[src/rtl/cl_word_unpacker.sv]
`default_nettype none
// ============================================================================
// Module   : cl_word_unpacker
// Purpose  : Pops cache lines and writes them out as words, least-significant
//            word first, stopping after a programmed word count per job.
// Revision : 1.0
// ============================================================================
module cl_word_unpacker #(
    parameter int LINE_WIDTH     = 512,
    parameter int WORD_WIDTH     = 32,
    parameter int WORDS_PER_LINE = LINE_WIDTH / WORD_WIDTH
) (
    input  logic                  clk,
    input  logic                  reset,
    input  logic                  start,
    input  logic [31:0]           num_words,
    input  logic                  line_tvalid,
    output logic                  line_tready,
    input  logic [LINE_WIDTH-1:0] line_tdata,
    output logic                  word_we,
    output logic [WORD_WIDTH-1:0] word_wdata,
    input  logic                  word_almostfull,
    output logic                  busy,
    output logic                  done,
    output logic [31:0]           words_emitted
);

    localparam int IDX_W = (WORDS_PER_LINE > 1) ? $clog2(WORDS_PER_LINE) : 1;
    localparam logic [IDX_W-1:0] C_LAST_IDX = IDX_W'(WORDS_PER_LINE - 1);

    typedef enum logic [1:0] {
        S_IDLE = 2'd0,
        S_LOAD = 2'd1,
        S_EMIT = 2'd2,
        S_DONE = 2'd3
    } state_t;

    state_t                  state_q, state_d;
    logic [LINE_WIDTH-1:0]   line_q, line_d;
    logic [IDX_W-1:0]        idx_q, idx_d;
    logic [31:0]             remaining_q, remaining_d;
    logic [31:0]             words_emitted_q, words_emitted_d;
    logic                    word_we_q, word_we_d;
    logic [WORD_WIDTH-1:0]   word_wdata_q, word_wdata_d;
    logic [WORD_WIDTH-1:0]   w_cur_word;
    logic                    w_line_hs;

    always_comb begin
        w_cur_word = '0;
        for (int k = 0; k < WORDS_PER_LINE; k++) begin
            if (idx_q == IDX_W'(k)) begin
                w_cur_word = line_q[k*WORD_WIDTH +: WORD_WIDTH];
            end
        end
    end

    assign w_line_hs = line_tvalid & line_tready;

    always_comb begin
        state_d         = state_q;
        line_d          = line_q;
        idx_d           = idx_q;
        remaining_d     = remaining_q;
        words_emitted_d = words_emitted_q;
        word_we_d       = 1'b0;
        word_wdata_d    = word_wdata_q;
        case (state_q)
            S_IDLE: begin
                if (start) begin
                    remaining_d     = num_words;
                    words_emitted_d = '0;
                    state_d         = (num_words == 32'd0) ? S_DONE : S_LOAD;
                end
            end
            S_LOAD: begin
                if (w_line_hs) begin
                    line_d  = line_tdata;
                    idx_d   = '0;
                    state_d = S_EMIT;
                end
            end
            S_EMIT: begin
                // Almostfull stalls emission; the registered write already in flight still lands.
                if (!word_almostfull) begin
                    word_we_d       = 1'b1;
                    word_wdata_d    = w_cur_word;
                    idx_d           = idx_q + 1'b1;
                    remaining_d     = remaining_q - 32'd1;
                    words_emitted_d = words_emitted_q + 32'd1;
                    if (remaining_q == 32'd1) begin
                        state_d = S_DONE;
                    end else if (idx_q == C_LAST_IDX) begin
                        state_d = S_LOAD;
                    end
                end
            end
            S_DONE: begin
                state_d = S_IDLE;
            end
            default: begin
                state_d = S_IDLE;
            end
        endcase
    end

    always_ff @(posedge clk) begin
        if (reset) begin
            state_q         <= S_IDLE;
            line_q          <= '0;
            idx_q           <= '0;
            remaining_q     <= '0;
            words_emitted_q <= '0;
            word_we_q       <= 1'b0;
            word_wdata_q    <= '0;
        end else begin
            state_q         <= state_d;
            line_q          <= line_d;
            idx_q           <= idx_d;
            remaining_q     <= remaining_d;
            words_emitted_q <= words_emitted_d;
            word_we_q       <= word_we_d;
            word_wdata_q    <= word_wdata_d;
        end
    end

    assign line_tready   = (state_q == S_LOAD);
    assign busy          = (state_q != S_IDLE);
    assign done          = (state_q == S_DONE);
    assign word_we       = word_we_q;
    assign word_wdata    = word_wdata_q;
    assign words_emitted = words_emitted_q;

endmodule
`default_nettype wire

[config.mk]
export PLATFORM = asap7
export DESIGN_NAME = cl_word_unpacker
export DESIGN_NICKNAME = d
export VERILOG_FILES = /design/src/rtl/cl_word_unpacker.sv
export SDC_FILE = /design/constraint.sdc
export NUM_CORES = 1
export LEC_CHECK = 0
export BUFFER_PORTS_ARGS = -buffer_cell BUFx2_ASAP7_75t_R
export CORE_ASPECT_RATIO = 1.4
export CORE_UTILIZATION = 56
export CORNER = TC
export CTS_CLUSTER_DIAMETER = 10
export DETAILED_ROUTE_END_ITERATION = 8
export HOLD_SLACK_MARGIN = 3.0
export PLACE_DENSITY = 0.82
export SETUP_SLACK_MARGIN = 2.0
export SYNTH_ARGS = -nofsm -noshare
export SYNTH_HDL_FRONTEND = slang
export SYNTH_SLANG_ARGS = --single-unit
[constraint.sdc]
# times in ps, capacitances in fF
create_clock -name clk -period 415 [get_ports clk]
set_input_delay 41.5 -clock clk [delete_from_list [all_inputs] [get_ports clk]]
set_output_delay 41.5 -clock clk [all_outputs]
set_load 2 [all_outputs]
After elaboration in Yosys (flattened, before gate mapping)
Index checks and enable logic that the tools add are counted.
{ "totals": {"mem_count": 0, "latchBits": 0, "ff_bits": 615, "ram_bits": 0, "output_inout_bits": 68, "mem_bits_ro": 0, "in_bits": 549} }
{ "op_classes": {"n_reduce_logical": 12, "n_eq_ne": 23, "order_cmp": 0, "n_mux": 33, "n_addsub": 3, "div": 0, "shift": 0, "n_bitwise": 3, "mul": 0} }
{ "op_table": {"columns": ["op", "count"], "rows": [
  ["2-to-1 mux 32 bit", 20],
  ["case mux 32 bit (2 select lines)", 2],
  ["adder 32 x 1 -> 32 bit (second input constant)", 1],
  ["equality test 32 x 1 -> 1 bit (second input constant)", 1],
  ["equality test 4 bit (second input constant)", 8],
  ["zero test 32 bit", 1],
  ["subtractor 32 x 1 -> 32 bit (second input constant)", 1],
  ["equality test 4 x 3 -> 1 bit (second input constant)", 4],
  ["2-to-1 mux 2 bit", 6],
  ["equality test 4 x 2 -> 1 bit (second input constant)", 2],
  ["2-to-1 mux 4 bit", 2],
  ["case mux 2 bit (4 select lines)", 1],
  ["case mux 4 bit (2 select lines)", 1],
  ["AND reduction 3 bit", 2],
  ["nonzero test 2 bit", 3],
  ["adder 4 x 1 -> 4 bit (second input constant)", 1],
  ["equality test 2 bit (second input constant)", 2],
  ["equality test 4 x 1 -> 1 bit (second input constant)", 1],
  ["zero test 4 bit", 1],
  ["!= test 2 bit (second input constant)", 2],
  ["AND reduction 2 bit", 2],
  ["AND reduction 4 bit", 1],
  ["!= test 3 bit (second input constant)", 1],
  ["equality test 2 x 1 -> 1 bit (second input constant)", 1],
  ["other kinds (6)", 7]
]} }

Logic depth before layout (Yosys ltp)
Gate-level depths: netlist of the first run.
{ "logic_depth": {"ltp_word": 17, "mapped_depth": 9, "depth_no_buf": 6} }

Least setup slack after synthesis of the first run
No wires, ideal clock.
{ "synth_timing": {"path_kind": "reg2reg", "from": "register idx_q[1]", "to": "register word_wdata_q[5], in the netlist word_wdata[5]", "path_slack_ps": 98.6, "n_path_buf": 2, "path_stages_with_launch": 8, "arrival_ps": 295.7, "setup_time_ps": 20.7, "t_required_ps": 394.3, "cell_sequence": "DFFHQNx1 -> BUFx3 -> OR4x1 -> BUFx2 -> OA222x2 -> OA211x2 -> AO221x1 -> AOI21x1"} }
{ "synth_between": {"elab_chain_len": 17, "elab_cells_between_ends": 32, "cone_classes": "eq/ne (15); mux (16); reduce/logical (1)"} }
{ "synth_rtl": {"columns": ["item", "line_no", "source"], "rows": [
  ["start: declaration", "40", "logic [IDX_W-1:0] idx_q, idx_d;"],
  ["start signal: assignment", "118", "idx_q <= idx_d;"],
  ["zero test 4 bit", "51", "if (idx_q == IDX_W'(k)) begin"],
  ["2-to-1 mux 32 bit (15 in a row)", "51", null],
  ["2-to-1 mux 32 bit *", "51", null],
  ["end signal: assignment", "122", "word_wdata_q <= word_wdata_d;"],
  ["end: declaration", "44", "logic [WORD_WIDTH-1:0] word_wdata_q, word_wdata_d;"]
]} }
Mark *: on every way between the ends. The rest lies on a longest branch, timed or not.
A chain may end at the register's enable or synchronous reset.

Worst setup path in the final report of the first run
{ "layout_timing": {"from": "register state_q[1]", "to": "register line_q[306]"} }
{ "layout_between": {"elab_chain_len": 3} }
{ "layout_rtl": {"columns": ["item", "line_no", "source"], "rows": [
  ["start: declaration", "38", "state_t state_q, state_d;"],
  ["start signal: assignment", "116", "state_q <= state_d;"],
  ["equality test 2 x 1 -> 1 bit *", "67, 126", null],
  ["AND 1 bit", "57", "assign w_line_hs = line_tvalid & line_tready;"],
  ["AND reduction 2 bit (no source line) *", null, null],
  ["end signal: assignment", "117", "line_q <= line_d;"],
  ["end: declaration", "39", "logic [LINE_WIDTH-1:0] line_q, line_d;"]
]} }
Marked as above.

==> flow_summary.json, run 1 <==
{
  "finalInstanceArea_um2": 531,
  "area_added_between_synthesis_and_finish_pct": 33.7,
  "global_route.overflow_total": 0,
  "crit_path_top_delay_cell": "DFFHQNx1_ASAP7_75t_R",
  "layout.nets": 4822,
  "cts-root-to-sink-buffers": 3,
  "postSynthCellCount": 2746,
  "slew_headroom": 0.329,
  "post_layout_nonfiller_instances": 4527,
  "post_route_clock_period_utilization": 0.974,
  "final-setup-viol-count": 0,
  "gr-usage-all-layers": 0.196,
  "rsz_0062_raised_after_global_routing": "false",
  "drt-total-wl_um": 14800,
  "worst_slack_ps": 10.8,
  "path_max_fanout": 89,
  "status": "finished clean",
  "num_io_pins": 617,
  "routability_congestion_estimate_from_global_placement": 0.651,
  "tightest_slew_ps": 215,
  "ant_nets": 0,
  "grt_start_max_net_pins": 107,
  "synth-warning-count": 1,
  "wire_length_of_the_first_global_routing_pass_um": 19600,
  "synth_area_leaders": "DFFHQNx1_ASAP7_75t_R, OA211x2_ASAP7_75t_R, NAND2x1_ASAP7_75t_R, BUFx2_ASAP7_75t_R, OA22x2_ASAP7_75t_R",
  "yosysTopAreaCell": "DFFHQNx1_ASAP7_75t_R",
  "setup_tns_ps": 0,
  "ys_ff_latch": 615,
  "syn-num-nets": 3295,
  "drv.max_cap_violation_count": 0,
  "chipHeight_um": 33.5,
  "detail_route.first_pass.iterations": 6,
  "report.final.hold_viol_count": 0,
  "worstPathBufferInverterCount": 3,
  "worstSetupStartpointType": "flip-flop",
  "layout_common_cells": "BUFx2_ASAP7_75t_R, DFFHQNx1_ASAP7_75t_R, OA211x2_ASAP7_75t_R",
  "floorplan.rows": 116,
  "mappedNetlistArea_um2": 397,
  "grt_pass1_vias": 31900,
  "cell_chosen_for_the_clock_root": "BUFx8_ASAP7_75t_R",
  "wl_per_cell_um": 3.27,
  "slew_violations": 0,
  "most_common_library_cell_in_the_layout_ignoring_fill_and_taps": "BUFx2_ASAP7_75t_R",
  "endpoint_kind": "flip-flop",
  "area_after_dpl_um2": 436,
  "cts_buffers": 34,
  "cts_max_level": 2,
  "place_inst": 3395,
  "clk_transition_reported_paths_ps": 21,
  "cts.sinks": 615,
  "netlist-cell-type-count": 42,
  "tritoncts": "done",
  "core-area_um2": 704,
  "worst_skew_pair.late_latency_ps": 97,
  "placement_setup_slack_ps": 44.8,
  "detailed_route_iter0_violations": 1314,
  "timing.clock.skew_ps": 12.1,
  "drive_above_1_share": 0.620,
  "cp_slowest_stage_delay_ps": 89,
  "path_cells": "INVx2, OR3x2, BUFx6f, BUFx10, NAND2x1, OA211x2",
  "cp_data_arrival_time_ps": 483,
  "dieArea_um2": 821,
  "insertedDiodeCount": 0,
  "mean_instance_size_in_the_synthesized_netlist_um2": 0.145,
  "synth_largest_type_area_fraction": 0.452,
  "maxClockFrequency_mhz": 2470,
  "dp_hpwl_um": 9810,
  "power_mw": 4.28,
  "drc_errors": 0,
  "detailroute.via_count": 38000,
  "required_worst_endpoint_ps": 494,
  "hold_class": "input port to flip-flop",
  "cts_setup_buffers": 0,
  "synth-seq-area-share": 0.452,
  "crit_family": "buffers and inverters",
  "port_buffers": 616,
  "peakVddDrop_mv": 4.30,
  "post_drt_via_cell_ratio": 8.39,
  "worstSetupPathType": "flip-flop to flip-flop",
  "power_density_nw_per_um2": 8070,
  "clock_period_minus_worst_slack_ps": 404,
  "floorplan.initialDensity": 0.564,
  "total_leakage_power_nw": 495,
  "die_w_um": 24.5
}
-- repair_timing --
item	in CTS	in global routing
hold buffers	692	382
gates resized for setup	0	0
endpoints found under the hold margin	543	200
-- flip-flops by register name (all words and copies together) (netlist names) --
signal and count:
idx_q 4, remaining_q 32, state_q 2, line_q 512
words_emitted 32, word_we 1, word_wdata 32
-- Yosys cell counts, drive strengths merged --
| master | n |
|---|---|
| BUF | 271 |
| OAI21 | 14 |
| OAI22 | 19 |
| AND2 | 31 |
| AO21 | 55 |
| OA222 | 64 |
| AO211 | 1 |
| AND4 | 25 |
| AND3 | 63 |
| OA21 | 57 |
| NOR2 | 30 |
| AO22 | 6 |
| AO32 | 18 |
| OA22 | 83 |
| XNOR2 | 17 |
| DFFHQN | 615 |
| INV | 83 |
| OR4 | 36 |
| OR5 | 13 |
| OR3 | 40 |
| AO222 | 1 |
| AOI21 | 26 |
| AOI22 | 3 |
| AOI211 | 1 |
| AOI221 | 15 |
| OR2 | 14 |
| OA211 | 564 |
| AO221 | 29 |
| NAND2 | 535 |
| AND5 | 17 |
-- power breakdown --
group	internal [mW]	total, mW	switching, mW
clock network	0.760	1.41	0.646
registers	1.95	2.07	0.123
logic	0.449	0.802	0.352
total	3.16	4.28	1.12
-- layout make-up --
type | count | area (um^2)
clock inverter | 6 | 1.12
timing repair buffer | 1762 | 131
fill | 2714 | 173
clock buffer | 52 | 14.7
sequential | 615 | 179
multi-input combinational | 1777 | 194
tap | 232 | 6.77
inverter | 83 | 3.78
-- kinds of logic (layout without fill, tap and decap cells) --
logic type,count (synthesis),count (layout),share of synthesized area
flops,615,615,0.452
compound gates,956,956,0.298
buf+inv,354,1903,0.0605
xor+xnor,17,17,0.00709
simple gates,804,804,0.182
-- worst paths after layout --
path	cells past startpoint	endpoint	from	slack, ps
worst max-delay path	6	line_q[306]$_SDFFE_PP0P_	state_q[1]$_SDFFE_PP0P_	11
worst min-delay path	4	remaining_q[8]$_SDFFE_PP0P_	num_words[8]	8
worst max register to register	6	line_q[306]$_SDFFE_PP0P_	state_q[1]$_SDFFE_PP0P_	11
worst min register to register	1	words_emitted[17]$_SDFFE_PP0P_	words_emitted[17]$_SDFFE_PP0P_	59
-- metrics by stage --
stage / utilization / hold WS (ps)
floorplan: - / 48.4
global placement: 0.620 / 56.6
detailed placement: 0.620 / 58.5
CTS: 0.714 / -22.4
global route: 0.754 / 4.38
finish: 0.754 / 8.02
-- worst min-delay path, cell delays in order --
cell and delay (ps):
BUFx2_ASAP7_75t_R 15, BUFx2_ASAP7_75t_R 18, AO32x1_ASAP7_75t_R 19, OA21x2_ASAP7_75t_R 23
-- layer usage --
metal  wire (um)  vias up  global-route usage
M7             3        -                   0
M6             7        2                   0
M5          1180       10              0.0980
M4          2380      673              0.0740
M3          7210     4572               0.397
M2          4030    19500               0.392
M1             -    13200                   -
(Power assumes the default switching activity.)
==> inputs of run 2 (changes only) <==
--- a/config.mk
+++ b/config.mk
@@ -6,13 +6,11 @@
 export NUM_CORES = 1
 export LEC_CHECK = 0
 export BUFFER_PORTS_ARGS = -buffer_cell BUFx2_ASAP7_75t_R
-export CORE_ASPECT_RATIO = 1.4
-export CORE_UTILIZATION = 56
+export CORE_UTILIZATION = 30
 export CORNER = TC
 export CTS_CLUSTER_DIAMETER = 10
 export DETAILED_ROUTE_END_ITERATION = 8
 export HOLD_SLACK_MARGIN = 3.0
-export PLACE_DENSITY = 0.82
 export SETUP_SLACK_MARGIN = 2.0
 export SYNTH_ARGS = -nofsm -noshare
 export SYNTH_HDL_FRONTEND = slang
==> run 2 against run 1 <==
Compared with the run above: the run now ends with hold timing unresolved; routed wire length up 8.1%; flip-flop and latch count unchanged; die area up 79%; first-iteration DRC count down 12%; sequential share of layout area down 2.8 points; clock skew up 0.64 ps; fmax down 0.40%; highest routed layer is now M6.
==> flow_summary.json, run 2 (synthesized netlist as in run 1, its figures left out) <==
{
  "cts_buffers": 42,
  "final-setup-viol-count": 0,
  "ant_nets": 0,
  "launching_element_of_the_worst_setup_path": "state_q[1]$_SDFFE_PP0P_",
  "detailroute.via_count": 38500,
  "cts_max_level": 2,
  "layout.nets": 5353,
  "report.final.hold_viol_count": 7,
  "endpoint_kind": "flip-flop",
  "power_density_nw_per_um2": 8000,
  "grt_use_m2": 0.262,
  "path_cells": "INVx2, OR3x2, BUFx6f, BUFx10, NAND2x1, OA211x2, BUFx2",
  "hold_class": "input port to flip-flop",
  "finalInstanceArea_um2": 579,
  "holdWs_ps": -12.4,
  "port_buffers": 616,
  "insertedDiodeCount": 0,
  "chipHeight_um": 38.4,
  "clock_period_minus_worst_slack_ps": 406,
  "cell_chosen_for_the_clock_root": "BUFx8_ASAP7_75t_R",
  "floorplan.initialDensity": 0.302,
  "wire_length_of_the_first_global_routing_pass_um": 20800,
  "num_io_pins": 617,
  "drt-total-wl_um": 16000,
  "routability_congestion_estimate_from_global_placement": 0.624,
  "tightest_slew_ps": 298,
  "drive_above_1_share": 0.663,
  "worstSetupPathType": "flip-flop to flip-flop",
  "largest_reg_flops": 512,
  "path_max_fanout": 82,
  "worstSetupStartpointType": "flip-flop",
  "drc_errors": 0,
  "cts-root-to-sink-buffers": 3,
  "peakVddDrop_mv": 3.59,
  "post_drt_via_cell_ratio": 7.45,
  "power.switching_fraction": 0.276,
  "largest_register_by_flop_count": "line_q",
  "reg2reg_from": "state_q[1]$_SDFFE_PP0P_",
  "area_after_dpl_um2": 442,
  "crit_path_top_delay_cell": "DFFHQNx2_ASAP7_75t_R",
  "gr-usage-all-layers": 0.120,
  "gr-usage-m4": 0.0591,
  "drv.max_cap_violation_count": 0,
  "tritoncts": "done",
  "total_leakage_power_nw": 564,
  "layout_common_cells": "BUFx2_ASAP7_75t_R, DFFHQNx1_ASAP7_75t_R, OA211x2_ASAP7_75t_R",
  "grt_busiest_layer": "M2",
  "clock_power_share": 0.356,
  "final_util": 0.440,
  "worst_slack_ps": 9.17,
  "intPower_mw": 3.35,
  "core-area_um2": 1310,
  "die_w_um": 38.4,
  "timing.clock.skew_ps": 12.8,
  "clk_transition_reported_paths_ps": 18,
  "grt_pass1_vias": 30700,
  "rsz_0062_raised_after_global_routing": "false",
  "combinational_share_of_power": 0.194,
  "gr-usage-m3": 0.226,
  "floorplan.rows": 134,
  "worst_skew_pair.late_latency_ps": 106,
  "power.switching_mw": 1.28,
  "detailed_route_iter0_violations": 1156,
  "share_seq_of_total_power": 0.450,
  "cts_setup_buffers": 0,
  "detail_route.first_pass.iterations": 5,
  "grt_start_max_net_pins": 143,
  "wl_per_cell_um": 3.10,
  "dieArea_um2": 1470,
  "cts.sinks": 615,
  "cp_data_arrival_time_ps": 493,
  "placement_setup_slack_ps": 39.8,
  "most_common_library_cell_in_the_layout_ignoring_fill_and_taps": "BUFx2_ASAP7_75t_R",
  "crit_family": "buffers and inverters",
  "area_added_between_synthesis_and_finish_pct": 45.8,
  "cp_slowest_stage_delay_ps": 80,
  "status": "finished with violations",
  "violations": "hold timing",
  "global_route.overflow_total": 0,
  "setup_tns_ps": 0,
  "required_worst_endpoint_ps": 502,
  "min-delay-start": "line_tvalid",
  "post_route_clock_period_utilization": 0.978,
  "worstPathBufferInverterCount": 4,
  "maxClockFrequency_mhz": 2460,
  "dp_hpwl_um": 11700,
  "slew_violations": 0,
  "slew_headroom": 0.0683
}
## run 2: cell types whose count changed in the layout (fill, tap and decap cells not counted), sizes merged
cell and change:
BUF +524, CKINVDC +10, INV +9
## run 2: tightest hold or removal path, stage by stage
cell and delay [ps]:
BUFx2_ASAP7_75t_R 15, OR3x1_ASAP7_75t_R 14, AO221x1_ASAP7_75t_R 24, INVx1_ASAP7_75t_R 7
## run 2: routing by layer
metal	part of all wire	wire (um)	up-vias
M7	0	0	-
M6	0.00037	6	0
M5	0.057	918	4
M4	0.11	1800	554
M3	0.46	7360	2644
M2	0.37	5930	21000
M1	-	-	14300
## run 2: timing repair
action                                  in CTS  in global routing
endpoints found under the hold margin      546                310
resized for setup                            0                  1
endpoints found under the setup margin       0                  5
hold buffers                               720                864
## run 2: worst paths after layout
check	end	slack, ps	cells past startpoint
worst min register to register	words_emitted[17]$_SDFFE_PP0P_	59	1
worst max-delay path	line_q[290]$_SDFFE_PP0P_	9	7
worst max register to register	line_q[290]$_SDFFE_PP0P_	9	7
worst min-delay path	state_q[0]$_SDFFE_PP0P_	-12	4
## run 2: area by class of cell
class                           instances  area (um^2)
Fill cell                            6627          736
Multi-Input combinational cell       1777          194
Sequential cell                       615          179
Timing Repair Buffer                 2285          171
Clock buffer                           53         15.7
Tap cell                              336         9.80
Clock inverter                         25         5.82
Inverter                               83         3.78
## run 2: metrics by stage
step	total power [mW]	hold WS, ps	std cells
2_1_floorplan	2.55	48.4	2746
3_3_place_gp	2.74	57.1	3512
3_5_place_dp	2.73	58.4	3512
4_1_cts	4.47	-38.3	4310
5_1_grt	4.72	-19.2	5174
6_report	4.63	-12.4	5174
## run 2: power by group through the flow
stage | clock network (mW) | registers [mW] | logic (mW)
after floorplan | 0 | 2.10 | 0.453
after global placement | 0 | 2.14 | 0.594
after detailed placement | 0 | 2.14 | 0.596
after CTS | 1.66 | 2.08 | 0.730
after global routing | 1.71 | 2.08 | 0.936
final | 1.65 | 2.08 | 0.900
==> inputs of run 3 (changes only) <==
--- a/config.mk
+++ b/config.mk
@@ -5,11 +5,11 @@
 export SDC_FILE = /design/constraint.sdc
 export NUM_CORES = 1
 export LEC_CHECK = 0
-export BUFFER_PORTS_ARGS = -buffer_cell BUFx2_ASAP7_75t_R
 export CORE_UTILIZATION = 30
 export CORNER = TC
 export CTS_CLUSTER_DIAMETER = 10
 export DETAILED_ROUTE_END_ITERATION = 8
+export DONT_BUFFER_PORTS = 1
 export HOLD_SLACK_MARGIN = 3.0
 export SETUP_SLACK_MARGIN = 2.0
 export SYNTH_ARGS = -nofsm -noshare
==> run 3 against run 2 <==
Compared with the run above: the flow finishes with violations (hold timing, slew limit, setup timing); global-route usage is 0.44 points lower; via count is 9.2% lower; setup slack worse by 72 ps.
==> flow_summary.json, run 3 (synthesized netlist as in run 1, its figures left out) <==
{
  "status": "finished with violations",
  "violations": "hold timing, slew limit, setup timing",
  "cts_max_level": 2,
  "worstSetupPathType": "flip-flop to flip-flop",
  "worst_skew_pair.late_latency_ps": 105,
  "detailroute.via_count": 35000,
  "m3RoutedLength_um": 6980,
  "post_layout_nonfiller_instances": 4282,
  "detailed_route_iter0_violations": 993,
  "peakVddDrop_mv": 4.50,
  "routability_congestion_estimate_from_global_placement": 0.614,
  "drt-total-wl_um": 15400,
  "report.final.hold_viol_count": 423,
  "cts_buffers": 41,
  "holdWs_ps": -15.6,
  "tightest_slew_ps": 442,
  "cts-root-to-sink-buffers": 3,
  "min-delay-start": "line_tdata[241]",
  "clock_period_minus_worst_slack_ps": 478,
  "ant_nets": 0,
  "final-setup-viol-count": 44,
  "maxClockFrequency_mhz": 2090,
  "layout.nets": 4465,
  "insertedDiodeCount": 0,
  "required_worst_endpoint_ps": 507,
  "wirelength_m2_um": 5630,
  "drv.max_cap_violation_count": 0,
  "drc_errors": 0,
  "slew_headroom": -0.382,
  "tritoncts": "done",
  "floorplan.initialDensity": 0.302,
  "total_leakage_power_nw": 501,
  "worstSetupStartpointType": "flip-flop",
  "gr-usage-all-layers": 0.115,
  "dp_hpwl_um": 11400,
  "endpoint_kind": "flip-flop",
  "rsz_0062_raised_after_global_routing": "false",
  "num_io_pins": 617,
  "clk_transition_reported_paths_ps": 23,
  "grt_pass1_vias": 27000,
  "power_density_nw_per_um2": 8700,
  "final_util": 0.390,
  "power.switching_mw": 1.18,
  "wl_per_cell_um": 3.59,
  "path_max_fanout": 133,
  "grt_start_max_net_pins": 134,
  "wire_length_of_the_first_global_routing_pass_um": 19800,
  "detail_route.first_pass.iterations": 4,
  "power_mw": 4.46,
  "layout_common_cells": "BUFx2_ASAP7_75t_R, DFFHQNx1_ASAP7_75t_R, OA211x2_ASAP7_75t_R",
  "power.switching_fraction": 0.264,
  "chipHeight_um": 38.4,
  "timing.clock.skew_ps": 12.2,
  "dieArea_um2": 1470,
  "launching_element_of_the_worst_setup_path": "state_q[1]$_SDFFE_PP0P_",
  "cp_data_arrival_time_ps": 570,
  "share_seq_of_total_power": 0.464,
  "drive_above_1_share": 0.588,
  "most_common_library_cell_in_the_layout_ignoring_fill_and_taps": "BUFx2_ASAP7_75t_R",
  "floorplan.rows": 134,
  "global_route.overflow_total": 0,
  "place_inst": 2897,
  "cts.sinks": 615,
  "post_route_clock_period_utilization": 1.15,
  "cell_chosen_for_the_clock_root": "BUFx8_ASAP7_75t_R",
  "area_added_between_synthesis_and_finish_pct": 29.1,
  "die_w_um": 38.4,
  "post_drt_via_cell_ratio": 8.17,
  "intPower_mw": 3.28,
  "worst_slack_ps": -63.3,
  "slew_violations": 83,
  "clock_power_share": 0.362,
  "hold_class": "input port to flip-flop",
  "combinational_share_of_power": 0.174,
  "largest_register_by_flop_count": "line_q",
  "port_buffers": 0,
  "wl_m4_um": 1810,
  "largest_reg_flops": 512,
  "core-area_um2": 1310,
  "reg2reg_from": "state_q[1]$_SDFFE_PP0P_"
}
[run 3: cell types whose count changed in the layout (fill, tap and decap cells not counted), sizes merged]
cell | before | now
BUF | 2338 | 1456
CKINVDC | 12 | 6
INV | 96 | 92
[run 3: final timing paths]
kind                               endpoint  slack [ps]  cells after the start
min reg2reg  words_emitted[17]$_SDFFE_PP0P_          58                      1
max reg2reg        line_q[296]$_SDFFE_PP0P_         -63                      5
max                line_q[296]$_SDFFE_PP0P_         -63                      5
min                line_q[241]$_SDFFE_PP0P_         -16                      3
[run 3: area by class of cell]
type | instances | area [um^2]
Timing Repair Buffer | 1398 | 106
Fill cell | 6208 | 802
Clock buffer | 58 | 16.6
Inverter | 83 | 3.78
Sequential cell | 615 | 179
Clock inverter | 15 | 3.13
Tap cell | 336 | 9.80
Multi-Input combinational cell | 1777 | 194
[run 3: power groups by stage]
stage	Combinational [mW]	Sequential (mW)	Clock, mW
6_report	0.775	2.07	1.62
5_1_grt	0.805	2.07	1.67
4_1_cts	0.615	2.07	1.62
3_5_place_dp	0.488	2.12	0
3_3_place_gp	0.485	2.13	0
2_1_floorplan	0.453	2.10	0
[run 3: repair_timing]
action | CTS | global route
setup endpoints to repair | 0 | 40
hold endpoints to repair | 591 | 546
hold buffers | 595 | 714
gates resized for setup | 0 | 7
setup buffers | 0 | 3
[run 3: routing by layer]
layer  up-vias  track usage  share of wire
M3        2542        0.208           0.45
M4         540       0.0653           0.12
M2       19400        0.246           0.37
M7           -            0              0
M6           0            0        0.00085
M1       12500            -              -
M5           2       0.0535          0.061
[run 3: worst max-delay path: stages (launching register included)]
cell and delay (ps):
DFFHQNx2_ASAP7_75t_R 68, INVx2_ASAP7_75t_R 26, OR3x2_ASAP7_75t_R 60, BUFx24_ASAP7_75t_R 45
OA211x2_ASAP7_75t_R 104, BUFx2_ASAP7_75t_R 24
[run 3: per-stage QoR]
stage / TNS (ps) / instance area [um^2] / setup slack [ps]
2_1_floorplan: 0 / 397 / 98.6
3_3_place_gp: 0 / 397 / 47.5
3_5_place_dp: 0 / 397 / 45.4
4_1_cts: 0 / 460 / 28.5
5_1_grt: 0 / 512 / 14.4
6_report: -1782 / 512 / -63.3
